==> config.mk <==
export PLATFORM = ihp-sg13g2
export DESIGN_NAME = map_ram
export DESIGN_NICKNAME = d
export VERILOG_FILES = /design/src/rtl/map_pkg.sv /design/src/rtl/map_init_seq.sv /design/src/rtl/map_ram.sv
export SDC_FILE = /design/constraint.sdc
export NUM_CORES = 1
export LEC_CHECK = 0
export BUFFER_PORTS_ARGS = -buffer_cell sg13g2_buf_2
export CORE_MARGIN = 17
export CORE_UTILIZATION = 40
export CTS_BUF_LIST = sg13g2_buf_16
export CTS_CLUSTER_SIZE = 4
export DETAILED_ROUTE_END_ITERATION = 7
export SLEW_MARGIN = 40
export SYNTH_ARGS = -nofsm -noshare
export SYNTH_HDL_FRONTEND = slang
export SYNTH_SLANG_ARGS = --single-unit
==> constraint.sdc <==
create_clock -name clk -period 1.7 [get_ports clk]
set_input_delay 0.17 -clock clk [delete_from_list [all_inputs] [get_ports clk]]
set_output_delay 0.17 -clock clk [all_outputs]
set_load 0.05 [all_outputs]
==> src/rtl/map_pkg.sv <==
// -----------------------------------------------------------------------------
// map_pkg
// Shared definitions for the writable map store:
//   - default grid geometry and cell codes
//   - init sequencer state type
//   - is_edge() helper used to classify outer-wall cells
// -----------------------------------------------------------------------------
package map_pkg;

    localparam int         DEF_COLBITS    = 4;
    localparam int         DEF_ROWBITS    = 4;
    localparam int         DEF_BITS       = 2;
    localparam logic [1:0] DEF_BORDER_VAL = 2'b11;
    localparam logic [1:0] DEF_FILL_VAL   = 2'b00;

    typedef enum logic {
        INIT,
        IDLE
    } map_state_t;

    // True when (row, col) lies on the outer edge of a max_row x max_col grid.
    function automatic logic is_edge(input int row, input int col,
                                     input int max_row, input int max_col);
        return (row == 0) || (row == max_row) || (col == 0) || (col == max_col);
    endfunction

endpackage

==> src/rtl/map_init_seq.sv <==
// -----------------------------------------------------------------------------
// map_init_seq
// Init sweep sequencer: walks every stored cell once after reset or after a
// clear_req seen in IDLE, emitting one write per cycle.
//
// Ports:
//   clk, reset     system clock, synchronous active-high reset
//   clear_req      restart the sweep (ignored while a sweep is running)
//   init_busy      registered, high for the whole sweep
//   init_we        write strobe for the sweep write
//   init_addr      linear address of the cell being written
//   init_data      code for that cell (wall on edges unless HARD_BORDER)
// -----------------------------------------------------------------------------
module map_init_seq
    import map_pkg::*;
#(
    parameter int              COLBITS     = DEF_COLBITS,
    parameter int              ROWBITS     = DEF_ROWBITS,
    parameter int              BITS        = DEF_BITS,
    parameter int              DEPTH       = 1 << (COLBITS + ROWBITS),
    parameter bit              HARD_BORDER = 1'b0,
    parameter logic [BITS-1:0] BORDER_VAL  = DEF_BORDER_VAL,
    parameter logic [BITS-1:0] FILL_VAL    = DEF_FILL_VAL
) (
    input  logic                       clk,
    input  logic                       reset,
    input  logic                       clear_req,
    output logic                       init_busy,
    output logic                       init_we,
    output logic [COLBITS+ROWBITS-1:0] init_addr,
    output logic [BITS-1:0]            init_data
);

    localparam int AW = COLBITS + ROWBITS;
    // One spare bit so the terminal compare can never alias a wrapped count.
    localparam int CW = AW + 1;
    localparam logic [CW-1:0] LAST = CW'(DEPTH - 1);

    map_state_t     state;
    logic [CW-1:0]  cnt;

    // NOTE: sequential state is updated with non-blocking assignments only, so
    // every flop samples the pre-edge values regardless of statement order.
    always_ff @(posedge clk) begin
        if (reset) begin
            state     <= INIT;
            cnt       <= '0;
            init_busy <= 1'b1;
        end else begin
            case (state)
                INIT: begin
                    if (cnt == LAST) begin
                        state     <= IDLE;
                        cnt       <= '0;
                        init_busy <= 1'b0;
                    end else begin
                        cnt <= cnt + 1'b1;
                    end
                end
                IDLE: begin
                    if (clear_req) begin
                        state     <= INIT;
                        cnt       <= '0;
                        init_busy <= 1'b1;
                    end
                end
            endcase
        end
    end

    assign init_we   = (state == INIT);
    assign init_addr = cnt[AW-1:0];

    // With a hard border only the interior is stored, so every swept cell is
    // interior; otherwise the counter is {row, col} and edges get the wall code.
    assign init_data = (!HARD_BORDER &&
                        is_edge(int'(cnt[AW-1:COLBITS]), int'(cnt[COLBITS-1:0]),
                                (1 << ROWBITS) - 1, (1 << COLBITS) - 1))
                       ? BORDER_VAL : FILL_VAL;

endmodule

==> src/rtl/map_ram.sv <==
// -----------------------------------------------------------------------------
// map_ram
// Writable 2^COLBITS x 2^ROWBITS map of BITS-wide cell codes with a registered
// read port (tracer side) and a write port (host side). An internal sweep
// fills the grid with an outer-wall box on reset or on clear_req.
//
// Optional build macro: MAP_HARD_BORDER_EN
//   defined   - only interior cells are stored; edge reads return BORDER_VAL,
//               edge writes are dropped, the sweep covers the interior only.
//   undefined - the full grid is stored and every cell is writable.
//
// Ports:
//   clk, reset                 system clock, synchronous active-high reset
//   clear_req                  re-run the init sweep (honoured only when idle)
//   init_busy                  high while the sweep runs
//   rd_req, rd_col, rd_row     read request and cell coordinates
//   rd_valid, rd_val           1-cycle pulse and registered data (latency 1)
//   wr_en, wr_col, wr_row,
//   wr_val                     host write strobe, coordinates and data
//   wr_ready                   writes accepted (= ~init_busy)
// -----------------------------------------------------------------------------
module map_ram
    import map_pkg::*;
#(
    parameter int              COLBITS    = DEF_COLBITS,
    parameter int              ROWBITS    = DEF_ROWBITS,
    parameter int              BITS       = DEF_BITS,
    parameter logic [BITS-1:0] BORDER_VAL = DEF_BORDER_VAL,
    parameter logic [BITS-1:0] FILL_VAL   = DEF_FILL_VAL
) (
    input  logic               clk,
    input  logic               reset,
    input  logic               clear_req,
    output logic               init_busy,
    input  logic               rd_req,
    input  logic [COLBITS-1:0] rd_col,
    input  logic [ROWBITS-1:0] rd_row,
    output logic               rd_valid,
    output logic [BITS-1:0]    rd_val,
    input  logic               wr_en,
    input  logic [COLBITS-1:0] wr_col,
    input  logic [ROWBITS-1:0] wr_row,
    input  logic [BITS-1:0]    wr_val,
    output logic               wr_ready
);

    localparam int AW      = COLBITS + ROWBITS;
    localparam int MAX_COL = (1 << COLBITS) - 1;
    localparam int MAX_ROW = (1 << ROWBITS) - 1;
    localparam int SCOLS   = (1 << COLBITS) - 2;   // stored columns, hard border
`ifdef MAP_HARD_BORDER_EN
    localparam bit HARD    = 1'b1;
    localparam int DEPTH   = ((1 << COLBITS) - 2) * ((1 << ROWBITS) - 2);
`else
    localparam bit HARD    = 1'b0;
    localparam int DEPTH   = 1 << AW;
`endif

    // Grid coordinates to storage index. With a hard border the interior is
    // packed row-major after shifting both axes down by one.
    function automatic logic [AW-1:0] cell_addr(input logic [ROWBITS-1:0] r,
                                                input logic [COLBITS-1:0] c);
        logic [AW-1:0] r_i;
        logic [AW-1:0] c_i;
        if (!HARD) return {r, c};
        r_i = AW'(r) - AW'(1);
        c_i = AW'(c) - AW'(1);
        return (r_i * AW'(SCOLS)) + c_i;
    endfunction

    logic [BITS-1:0] mem [DEPTH];

    logic            init_we;
    logic [AW-1:0]   init_addr;
    logic [BITS-1:0] init_data;

    map_init_seq #(
        .COLBITS     (COLBITS),
        .ROWBITS     (ROWBITS),
        .BITS        (BITS),
        .DEPTH       (DEPTH),
        .HARD_BORDER (HARD),
        .BORDER_VAL  (BORDER_VAL),
        .FILL_VAL    (FILL_VAL)
    ) u_init_seq (
        .clk       (clk),
        .reset     (reset),
        .clear_req (clear_req),
        .init_busy (init_busy),
        .init_we   (init_we),
        .init_addr (init_addr),
        .init_data (init_data)
    );

    logic [AW-1:0] rd_addr;
    logic [AW-1:0] wr_addr;
    logic          rd_edge;
    logic          wr_edge;
    logic          host_we;
    logic          rd_accept;

    assign wr_ready  = ~init_busy;
    assign rd_addr   = cell_addr(rd_row, rd_col);
    assign wr_addr   = cell_addr(wr_row, wr_col);
    assign rd_edge   = HARD && is_edge(int'(rd_row), int'(rd_col), MAX_ROW, MAX_COL);
    assign wr_edge   = HARD && is_edge(int'(wr_row), int'(wr_col), MAX_ROW, MAX_COL);
    assign host_we   = wr_en && wr_ready && !wr_edge;
    assign rd_accept = rd_req && !init_busy;

    // The sweep owns the array while busy; host writes are already gated off
    // by wr_ready then, so the mux never drops a committed host write.
    logic            mem_we;
    logic [AW-1:0]   mem_addr;
    logic [BITS-1:0] mem_data;

    assign mem_we   = init_we || host_we;
    assign mem_addr = init_we ? init_addr : wr_addr;
    assign mem_data = init_we ? init_data : wr_val;

    // NOTE: the array has no reset; the init sweep defines every stored cell
    // before the first read can be accepted, so it maps onto plain RAM.
    always_ff @(posedge clk) begin
        if (mem_we) begin
            mem[mem_addr] <= mem_data;
        end
    end

    always_ff @(posedge clk) begin
        if (reset) begin
            rd_valid <= 1'b0;
            rd_val   <= '0;
        end else begin
            rd_valid <= rd_accept;
            if (rd_accept) begin
                if (rd_edge) begin
                    rd_val <= BORDER_VAL;
                end else if (host_we && (wr_addr == rd_addr)) begin
                    rd_val <= wr_val;      // write-first on a same-cell collision
                end else begin
                    rd_val <= mem[rd_addr];
                end
            end
        end
    end

endmodule

Word level (Yosys, flattened, before mapping):

Memories as Yosys holds them, arrays and structs flattened.
Cells that the tools add are included.

* output and inout port bits: 5
* bits in registers: 14
* ROM bits: 0
* logic and storage cells: 41
* latch bits: 0
* RAM bits: 512
* memories: 1

* mux-type cells: 15
* eq/ne operators: 6
* multiply operators: 0
* $add $sub $neg: 1
* bitwise gates (word level): 2
* div/mod/pow operators: 0
* reduce and logical (&&, ||, !) cells: 11
* magnitude comparators: 0
* shift operators: 0

Memory list
* mem: depth 256, width 2, rd ports 1, clocked after memory_dff 0, wr ports 1, RTL line map_ram.sv:71 `logic [BITS-1:0] mem [DEPTH];`

Operators with widths (number)
* $mux 9: 2
* $pmux 9 s2: 1
* $add 9x1->9 const B: 1
* $eq 9x8->1 const B: 1
* $eq 4x1->1 const B: 2
* $eq 8x8->1: 1
* $logic_not 4->1: 2
* $mux 8: 1
* $mux 1: 6
* $mux 2: 3
* $logic_or 1x1->1: 4
* $pmux 1 s2: 2
* $logic_and 1x1->1: 3
* $ne 2x1->1 const B: 1
* $ne 2x2->1 const B: 1
* $not 1->1: 2
* $reduce_and 2->1: 1
* $logic_not 1->1: 1

Depth between registers and ports, before layout:

Gate-level depths: netlist of run 1.

* depth after elaboration: 6
* mapped depth: 11
* mapped depth without buffers: 7

Modules after synthesis:

From an unflattened synthesis of run 1, not the netlist that was laid out.

* cell total of the unflattened synthesis: 1999
* area total of the unflattened synthesis: 49786.5 um^2

Modules (own cells, without submodules)
* map_ram: area each 48637.9 um^2, times used 1, cells each 1924
* map_init_seq: area each 1148.5 um^2, times used 1, cells each 75

Least setup slack after synthesis of run 1:

Ideal clock, no wire load.

* path kind: reg2reg
* start: register u_init_seq.init_busy
* end: memory mem[102][0] (netlist name)
* slack: 0.342 ns
* setup time: 0.122 ns
* arrival time: 1.236 ns
* buffers on the path: 3
* stages on the path, launching flop included: 11
* clock period less this slack: 1.358 ns
* required time: 1.578 ns
* cell sequence: dfrbpq_1 > nor2b_2 > nand2_1 > o21ai_1 > and2_1 > buf_4 > nand2_2 > buf_8 > buf_8 > nor2_1 > mux2_1

* cells in the longest elaborated chain, start to end: 5

RTL lines
* from (decl): RTL line map_init_seq.sv:28 `output logic init_busy,`
* from (signal assigned): RTL line map_init_seq.sv:48 `init_busy <= 1'b1;`
* from (signal assigned): RTL line map_init_seq.sv:55 `init_busy <= 1'b0;`
* from (signal assigned): RTL line map_init_seq.sv:64 `init_busy <= 1'b1;`
* $not 1->1: RTL line map_ram.sv:102 `assign wr_ready = ~init_busy;`
* $logic_and 1x1->1: RTL line map_ram.sv:107 `assign host_we = wr_en && wr_ready && !wr_edge;`
* $logic_or 1x1->1: RTL line map_ram.sv:116 `assign mem_we = init_we || host_we;`
* $mux 1: RTL line map_ram.sv:123 `if (mem_we) begin`
* $mux 1 (not written as such): RTL line map_ram.sv:124 `mem[mem_addr] <= mem_data;`
* to (decl): RTL line map_ram.sv:71

No other way between the ends.

Worst setup path in the final report of run 1:

* start: register u_init_seq.cnt[1]
* end: memory mem[122][1] (netlist name)

* cells in the longest elaborated chain, start to end: 5

RTL lines
* from (decl): RTL line map_init_seq.sv:40 `logic [CW-1:0] cnt;`
* from (signal assigned): RTL line map_init_seq.sv:57 `cnt <= cnt + 1'b1;`
* $logic_not 4->1: RTL line map_pkg.sv:24 `return (row == 0) || (row == max_row) || (col == 0) || (col == max_col);`
* $logic_or 1x1->1 (2 in a row): RTL line map_pkg.sv:24
* $mux 2: RTL line map_init_seq.sv:79 `? BORDER_VAL : FILL_VAL;`
* $mux 2: RTL line map_ram.sv:118 `assign mem_data = init_we ? init_data : wr_val;`

Parallel ways exist; a longest one is shown, timed or not.

==> results.md, run 1 <==
* Status: complete, but fails checks
* Failing checks: max-fanout violations
* Hold path cells at 3
* Crit path time final at 1.61 ns
* Vias in the first global route at 18600
* Pleak at 4310 nW
* Arrival @ worst endpoint at 1.88 ns
* Post-Syn Area at 0.0497 sq mm
* DR DRC count at 0
* H-tree depth at 5
* Max-fanout violation count at 1
* Max Root-Sink Buffers at 4
* Num Clock Sinks at 526
* IO Count at 28
* Number of core rows at 92
* Metal3 usage in global routing at 0.146
* Metal4 usage at 0.000949
* Core Area at 0.123 sq mm
* Initial DRC Count at 915
* Reg2reg end: mem[122][1]
* Switching power at 0.00615 W
* Share of cells above drive strength 1 at 0.186
* Seq. cell area at 0.0258 sq mm
* Fillers at approximately 6400
* CP Max Fanout at 7
* Placed wire-length estimate at 75600 um
* Sequential element share of the synthesized area at 0.518
* Fin nets at 2826
* Largest net degree at the start of global routing at 17
* # setup viols final at 0
* Min-delay src: rd_req
* Initial Utilization at 0.406
* DRT antenna net count at 0
* Drt pass-1 iters at 5
* Die Y at just under 400 um
* CP Launch Type: register
* PD cells at 633 mW/mm^2
* R2R Setup Slk at 0.09 ns
* Actual slew at the worst max-slew pin at 0.336 ns
* Die W at 387 um
* Post-synth cell types at 38
* Die area at between 0.1 and 0.15 sq mm
* Diodes inserted at 0
* Root Driver: buf_16
* Power share of the combinational group at 0.033
* Syn Inst Count at approximately 1900
* Skew-Pair Late Insertion Delay at 0.41 ns
* Via count at 17000
* Synth Register Bits at approximately 530
* Setup crit end kind: register
* VDD IR max at 8740 uV
* Total wire length at about 100000 um
* DP Area at 0.0535 sq mm
* Max Clock Freq at 0.622 GHz
* Worst-case reg-to-reg path depth at 8
* Area Growth Syn to Fin at 24.7%
* DR vias/cell at 6.05
* Well Taps at 0
* Cell taking the most area after synthesis: dfrbpq_1
* Slew HR at 0.866
* Int Power at 0.0331 W
* Sequential Power Share at 0.426
* Gr ovfl total at 0
* Reg2reg start: u_init_seq.cnt[1]
* Commonest non-fill, non-tap cell in the layout: mux2_1
* Gr busiest metal: Metal2
* Worst setup path category: register to register
* Max-cap check violation count at 0
* Ranking of synthesized cells by area: dfrbpq_1 52%, mux2_1 20%, mux4_1 10%
* CTS tree: built
* Total GRT Usage at 0.0871
* Worst min-delay path endpoint: rd_valid
* Share of the synthesized area in the top cell type at 0.518
* CTS Buf Count at 181
* DP Worst Slack at -0.132 ns
* HP Class: input port to register
* Hold Violations, Final at 0
* Sw Share at 0.157
* Synthesized area per cell at 25.5 sq um
* Yosys synthesis warning count at 1
* Worst setup margin at 0.0913 ns
* Fin area at 0.0620 sq mm
* Final Cycle Share at 0.946
* Max-slew violation count at 0
* Clock power share at 0.540
* I/O Buffers at 27
* Clk pin slew, worst setup/hold paths at ~0.020 ns
* Initial antenna violation count at 0
* First-pass GRT wire length at 148000 um
* Final Skew at 0.0315 ns
* Post-DR wirelength/cell at 35.8 um
* GR Layer Usage Metal2 at 0.207
* Most frequent cells in the layout: 552 x mux2_1, 526 x tiehi, 524 x dfrbpq_1
* Area occupied by multi-input gates at 0.0199 sq mm
* Worst Path Required at 1.97 ns
* Crit path launch: u_init_seq.cnt[1]
* RePlAce Congestion at 0.462
[state kept, by name, summed over array words and instances (netlist names)]
| signal | flops |
|---|---|
| u_init_seq.cnt | 9 |
| u_init_seq.init_busy | 1 |
| u_init_seq.state | 1 |
| mem | 512 |
| rd_val | 2 |
| rd_valid | 1 |
[final cells by class]
class	count	share of cell area
Sequential cell	526	0.416
Multi-Input combinational cell	1200	0.321
Clock buffer	185	0.135
Timing Repair Buffer	357	0.0648
Tie cell	526	0.0616
Inverter	11	0.00117
Clock inverter	1	0.000117
[worst max path at each step]
stage / end / slack [ns] / cells past startpoint
after floorplan: mem[102][0] / 0.34 / 10
after global placement: rd_val[0] / -0.09 / 11
after detailed placement: rd_val[1] / -0.13 / 10
after CTS: mem[186][0] / 0.04 / 9
after global routing: mem[210][1] / -0.05 / 7
final: mem[122][1] / 0.09 / 8
[synthesized netlist by cell type, drive strengths merged]
cell type	instances
a22oi	13
xnor2	3
tiehi	1
and3	2
or2	20
dfrbpq	526
or4	1
xor2	10
and2	7
a21oi	9
nor2	266
mux2	552
mux4	133
buf	211
and4	1
nand4	8
a221oi	9
nor2b	11
nor4	9
nand3b	11
nand2	59
o21ai	27
nor3	15
a21o	4
nand3	9
nand2b	21
inv	11
[power groups by stage]
stage | clock network, W | logic [W] | registers, W
finish | 0.0212 | 0.00131 | 0.0167
global route | 0.0219 | 0.00139 | 0.0167
CTS | 0.0213 | 0.00128 | 0.0167
detailed placement | 0 | 0.00127 | 0.0168
global placement | 0 | 0.00126 | 0.0168
floorplan | 0 | 0.000994 | 0.0168
[repair_timing]
action	in CTS	in global routing
gates resized for setup	0	32
hold buffers	2	0
hold endpoints to repair	4	0
setup buffers	0	3
endpoints found under the setup margin	0	381
[stage by stage]
stage          std cells  utilization  hold slack [ns]  TNS [ns]  power [W]
6_report            2806        0.506           0.0842         0     0.0393
5_1_grt             2806        0.506          0.00954    -0.764     0.0400
4_1_cts             2803        0.505           0.0307         0     0.0393
3_5_place_dp        2615        0.436            0.272    -0.219     0.0181
3_3_place_gp        2614        0.436            0.267    -0.145     0.0181
2_1_floorplan       2474            -            0.257         0     0.0178
[worst max-delay path, cell delays in order, from the launching register on]
cell	delay, ns
dfrbpq_1	0.22
inv_1	0.08
o21ai_1	0.25
and2_2	0.22
nand2_2	0.10
buf_8	0.14
buf_1	0.16
nor2_2	0.12
mux2_1	0.17
[cells by family (layout without fill, tap and decap cells)]
family / count (synthesis) / in the layout / share of synthesized area
multiplexers: 685 / 685 / 0.303
flip-flops: 526 / 526 / 0.518
AND/OR/NAND/NOR: 440 / 440 / 0.0795
buffers and inverters: 222 / 554 / 0.0820
AO/OA/AOI/OAI: 62 / 62 / 0.0132
XOR/XNOR: 13 / 13 / 0.00379
other: 1 / 526 / 0.000146
[routing by layer]
| layer | up-vias | wire (um) | share of wire |
|---|---|---|---|
| Metal1 | 8726 | - | - |
| Metal2 | 8014 | 52800 | 0.53 |
| Metal4 | 0 | 1720 | 0.017 |
| Metal3 | 249 | 46000 | 0.46 |
| Metal5 | - | 0 | 0 |
(Power assumes the default switching activity.)
==> run 2, diff against run 1 <==
- RECOVER_POWER: not set -> 50
==> results.md, run 2 (synthesized netlist as in run 1, its figures left out) <==
* Diodes inserted at 0 (unchanged)
* Actual slew at the worst max-slew pin at 0.351 ns (was 0.336 ns)
* Max reg flops at 512 (unchanged)
* DP Worst Slack at -0.132 ns (unchanged)
* DRT antenna net count at 0 (unchanged)
* DR DRC count at 0 (unchanged)
* IO Count at 28 (unchanged)
* Worst setup margin at 0.0956 ns (was 0.0913 ns)
* Crit path time final at 1.60 ns (was 1.61 ns)
* Vias in the first global route at 18600 (unchanged)
* Setup crit end kind: register (unchanged)
* Status: complete, but fails checks (unchanged)
* CP Max Fanout at 7 (unchanged)
* Gr ovfl total at 0 (unchanged)
* Final Skew at 0.0310 ns (was 0.0315 ns)
* Worst min-delay path endpoint: rd_val[0] (was rd_valid)
* Fin area at 0.0620 sq mm (about the same)
* Die Y at 387 um (unchanged)
* Die area at 0.149 sq mm (unchanged)
* Max-slew violation count at 0 (unchanged)
* # setup viols final at 0 (unchanged)
* Total GRT Usage at 0.0871 (unchanged)
* Arrival @ worst endpoint at 1.88 ns (about the same)
* PD cells at 633 mW/mm^2 (about the same)
* RePlAce Congestion at 0.462 (unchanged)
* DP Area at 0.0535 sq mm (unchanged)
* Failing checks: max-fanout violations (unchanged)
* Largest net degree at the start of global routing at 17 (unchanged)
* Fin nets at 2826 (unchanged)
* Max Clock Freq at 0.623 GHz (was 0.622 GHz)
* Initial DRC Count at 991 (was 915)
* Post-DR wirelength/cell at 35.8 um (about the same)
* Max-fanout violation count at 1 (unchanged)
* CTS tree: built (unchanged)
* Worst setup path category: register to register (unchanged)
* Drt pass-1 iters at 4 (was 5)
* Worst Path Required at 1.98 ns (was 1.97 ns)
* Max-cap check violation count at 0 (unchanged)
* Slew HR at 0.860 (was 0.866)
* Total power at 0.0393 W (about the same)
* Max Root-Sink Buffers at 4 (unchanged)
* Largest registers: mem (512), u_init_seq.cnt (9), rd_val (2) (unchanged)
* R2R Setup Slk at 0.1 ns (was 0.09 ns)
* Placed wire-length estimate at 75600 um (unchanged)
* Initial antenna violation count at 0 (unchanged)
* Min-delay src: wr_val[0] (was rd_req)
* Final Cycle Share at 0.944 (was 0.946)
* Reg2reg start: u_init_seq.cnt[1] (unchanged)
* DR vias/cell at 6.06 (was 6.05)
* Commonest non-fill, non-tap cell in the layout: mux2_1 (unchanged)
* Skew-Pair Late Insertion Delay at 0.41 ns (about the same)
* Number of core rows at 92 (unchanged)
* Via count at 17000 (about the same)
* Initial Utilization at 0.406 (unchanged)
* Hold Violations, Final at 0 (unchanged)
* Share of cells above drive strength 1 at 0.184 (was 0.186)
* CTS Buf Count at 181 (unchanged)
* Most frequent cells in the layout: 552 x mux2_1, 526 x tiehi, 524 x dfrbpq_1 (unchanged)
* CP Launch Type: register (unchanged)
* H-tree depth at 5 (unchanged)
* Clk pin slew, worst setup/hold paths at 0.02 ns (about the same)
* Worst-case reg-to-reg path depth at 8 (unchanged)
* Die W at 387 um (unchanged)
* Num Clock Sinks at 526 (unchanged)
* Area Growth Syn to Fin at 24.6% (was 24.7%)
* Well Taps at 0 (unchanged)
* Reg2reg end: mem[154][0] (was mem[122][1])
* HP Class: input port to register (unchanged)
* VDD IR max at 8720 uV (was 8740 uV)
* First-pass GRT wire length at 148000 um (unchanged)
* I/O Buffers at 27 (unchanged)
* Core Area at 0.123 sq mm (unchanged)
* Pleak at 4310 nW (about the same)
* Root Driver: buf_16 (unchanged)
* Hold path cells at 3 (unchanged)
* Total wire length at 100000 um (about the same)
* Top reg by flops: mem (unchanged)
## run 2: cell types whose count changed in the layout (fill, tap and decap cells not counted)
cell / before / now
inv_1: 8 / 9
buf_1: 165 / 171
buf_2: 97 / 91
nor3_1: 14 / 15
nor3_2: 1 / 0
inv_2: 2 / 1
## run 2: worst max-delay path, stage by stage (launching register included)
cell and delay [ns]:
dfrbpq_1 0.22, inv_1 0.07, o21ai_1 0.25, and2_2 0.22
nand2_2 0.10, buf_8 0.15, buf_1 0.17, nor2_2 0.12
mux2_1 0.18
## run 2: through the flow
stage | hold slack, ns | std cells | TNS [ns] | util
floorplan | 0.257 | 2474 | 0 | -
global placement | 0.267 | 2614 | -0.145 | 0.436
detailed placement | 0.272 | 2615 | -0.219 | 0.436
CTS | 0.0307 | 2803 | 0 | 0.505
global route | 0.00954 | 2806 | -0.403 | 0.506
finish | 0.0826 | 2806 | 0 | 0.506
## run 2: repair_timing
action                     in CTS  in global routing
hold buffers                    2                  0
hold endpoints to repair        4                  0
setup buffers                   0                  3
setup endpoints to repair       0                381
resized for setup               0                 32
## run 2: worst max-delay path by stage
stage,from,endpoint,slack (ns),cells after the start
finish,u_init_seq.cnt[1],mem[154][0],0.1,8
global route,u_init_seq.cnt[1],mem[210][1],-0.03,7
CTS,u_init_seq.state,mem[186][0],0.04,9
detailed placement,rd_col[2],rd_val[1],-0.13,10
global placement,rd_col[2],rd_val[0],-0.09,11
floorplan,u_init_seq.init_busy,mem[102][0],0.34,10
## run 2: layout make-up
cell class	instances	area (sq um)
Fill cell	6389	60500
Tie cell	526	3820
Clock inverter	1	7.26
Multi-Input combinational cell	1200	19900
Clock buffer	185	8390
Sequential cell	526	25800
Timing Repair Buffer	357	4010
Inverter	11	70.8
## run 2: power breakdown
part	total [W]	switching (W)	internal (W)
sequential	0.0167	0.0000757	0.0167
combinational	0.00131	0.000631	0.000678
clock	0.0212	0.00544	0.0158
## run 2: per-layer routing
metal	share of wire	wire length (um)	GRT usage	up-vias
Metal5	0.00013	13	0	-
Metal4	0.020	1960	0.000949	5
Metal1	-	-	-	8725
Metal3	0.46	45900	0.146	280
Metal2	0.52	52400	0.207	8002
==> run 3, diff against run 2 <==
- CORE_UTILIZATION: 40 -> 30
==> results.md, run 3 (synthesized netlist as in run 1, its figures left out) <==
* Crit path time final at 1.59 ns (was 1.60 ns)
* Commonest non-fill, non-tap cell in the layout: mux2_1 (unchanged)
* Max-cap check violation count at 0 (unchanged)
* Final Cycle Share at 0.937 (was 0.944)
* Setup crit end kind: register (unchanged)
* Initial DRC Count at 842 (was 991)
* Placed wire-length estimate at 73900 um (was 75600 um)
* # setup viols final at 0 (unchanged)
* CP most frequent cell: nand2_1
* Area Growth Syn to Fin at 24.5% (was 24.6%)
* Initial Utilization at 0.302 (was 0.406)
* Share of cells above drive strength 1 at 0.173 (was 0.184)
* Number of core rows at 107 (was 92)
* Total GRT Usage at 0.0655 (was 0.0871)
* Arrival @ worst endpoint at 1.88 ns (about the same)
* Via count at 16600 (was 17000)
* Die W at 441 um (was 387 um)
* Pleak at 6910 nW (was 4310 nW)
* Vias in the first global route at 18200 (was 18600)
* Diodes inserted at 0 (unchanged)
* Clk pin slew, worst setup/hold paths at 0.02 ns (about the same)
* DP Area at 0.0536 sq mm (was 0.0535 sq mm)
* DRT antenna net count at 0 (unchanged)
* DR DRC count at 0 (unchanged)
* CTS tree: built (unchanged)
* Max reg flops at 512 (unchanged)
* Slew HR at 0.880 (was 0.860)
* Sw Share at 0.156 (was 0.157)
* Max-fanout violation count at 1 (unchanged)
* H-tree depth at 5 (unchanged)
* Hold Violations, Final at 0 (unchanged)
* Largest net degree at the start of global routing at 17 (unchanged)
* Post-DR wirelength/cell at 35.2 um (was 35.8 um)
* CTS Buf Count at 181 (unchanged)
* Top reg by flops: mem (unchanged)
* Die area at 0.195 sq mm (was 0.149 sq mm)
* CP Max Fanout at 8 (was 7)
* Worst setup path category: register to register (unchanged)
* Max Root-Sink Buffers at 4 (unchanged)
* Gr ovfl total at 0 (unchanged)
* Int Power at 0.0331 W (about the same)
* IO Count at 28 (unchanged)
* HP Class: input port to register (unchanged)
* RePlAce Congestion at 0.464 (was 0.462)
* PD cells at 634 mW/mm^2 (was 633 mW/mm^2)
* CP max-delay cell: dfrbpq_2 (was o21ai_1)
* Max-slew violation count at 0 (unchanged)
* Total power at 0.0392 W (was 0.0393 W)
* Core Area at 0.164 sq mm (was 0.123 sq mm)
* Worst Path Required at 1.99 ns (was 1.98 ns)
* Drt pass-1 iters at 5 (was 4)
* CP peak stage delay at 0.21 ns (was 0.25 ns)
* Max Clock Freq at 0.628 GHz (was 0.623 GHz)
* I/O Buffers at 27 (unchanged)
* Skew-Pair Late Insertion Delay at 0.41 ns (about the same)
* Final Skew at 0.0232 ns (was 0.0310 ns)
* DP Cell Count at 2604 (was 2615)
* Num Clock Sinks at 526 (unchanged)
* Root Driver: buf_16 (unchanged)
* Switching power at 0.00613 W (was 0.00615 W)
* Total wire length at 98600 um (was 100000 um)
* First-pass GRT wire length at 144000 um (was 148000 um)
* DR vias/cell at 5.93 (was 6.06)
* VDD IR max at 46800 uV (was 8720 uV)
* Die Y at 441 um (was 387 um)
* Clock power share at 0.541 (was 0.540)
* Most frequent cells in the layout: 552 x mux2_1, 526 x tiehi, 525 x dfrbpq_1 (was 552 x mux2_1, 526 x tiehi, 524 x dfrbpq_1)
* Crit-path cells: buf_8 > nand2_1 > o21ai_1 > nor2b_2 > nand2_1 > buf_2 > buf_1 > nor2_2 > mux2_1 (was inv_1 > o21ai_1 > and2_2 > nand2_2 > buf_8 > buf_1 > nor2_2 > mux2_1)
* Post-layout util at 0.377 (was 0.506)
* CP Launch Type: register (unchanged)
* Actual slew at the worst max-slew pin at 0.302 ns (was 0.351 ns)
* Well Taps at 0 (unchanged)
* Fin cells at 2799 (was 2806)
* Fin area at 0.0619 sq mm (was 0.0620 sq mm)
* Fin nets at 2819 (was 2826)
* Power share of the combinational group at 0.033 (about the same)
* Status: complete, but fails checks (unchanged)
* Failing checks: max-fanout violations (unchanged)
* Largest registers: mem (512), u_init_seq.cnt (9), rd_val (2) (unchanged)
* Sequential Power Share at 0.426 (about the same)
* Initial antenna violation count at 0 (unchanged)
* Post-route setup TNS at 0 ns (unchanged)
-- run 3: changes by cell type in the layout (fill, tap and decap cells not counted), sizes merged --
cell	before	now
dlygate4sd3	2	6
dlygate4sd2	0	1
buf	540	528
-- run 3: repair_timing --
action,4_1_cts,5_1_grt
setup buffers,1,2
resized for setup,3,39
pin swaps,1,3
hold endpoints to repair,9,0
hold buffers,6,0
setup endpoints to repair,12,172
-- run 3: final cells by class --
cell class	count	area, sq um
sequential	526	25800
clock inverter	1	7.26
timing repair buffer	350	4080
fill	9756	103000
multi-input combinational	1200	19800
clock buffer	185	8390
inverter	11	70.8
tie	526	3820
-- run 3: layer usage --
layer	up-vias	wire (um)	track usage
Metal5	-	42	0
Metal3	203	46500	0.114
Metal4	5	1730	0.000747
Metal2	7667	50300	0.151
Metal1	8710	-	-
-- run 3: critical path: cells and delay by family, from the launching register on --
kind            cells  cell delay, ns
flops               1            0.21
mux                 1            0.18
buf+inv             3            0.44
compound gates      1            0.14
simple gates        4            0.50
-- run 3: path summary, 6_finish.rpt --
path                          start                end  slack, ns  cells after the start
hold reg to reg   u_init_seq.cnt[8]  u_init_seq.cnt[8]       0.28                      1
setup reg to reg   u_init_seq.state        mem[176][0]       0.11                      9
hold / removal            rd_row[3]          rd_val[0]       0.14                      3
setup / recovery   u_init_seq.state        mem[176][0]       0.11                      9
-- run 3: power groups by stage --
stage          Combinational [W]  Clock, W  Sequential, W
2_1_floorplan           0.000994         0         0.0168
3_3_place_gp             0.00127         0         0.0168
3_5_place_dp             0.00127         0         0.0168
4_1_cts                  0.00129    0.0213         0.0167
5_1_grt                  0.00139    0.0219         0.0167
6_report                 0.00129    0.0212         0.0167
-- run 3: stage by stage --
step | worst slack (ns) | hold WS [ns]
global placement | -0.148 | 0.267
detailed placement | -0.0871 | 0.271
floorplan | 0.342 | 0.257
finish | 0.107 | 0.135
CTS | 0.00745 | 0.0568
global route | -0.0104 | 0.0854
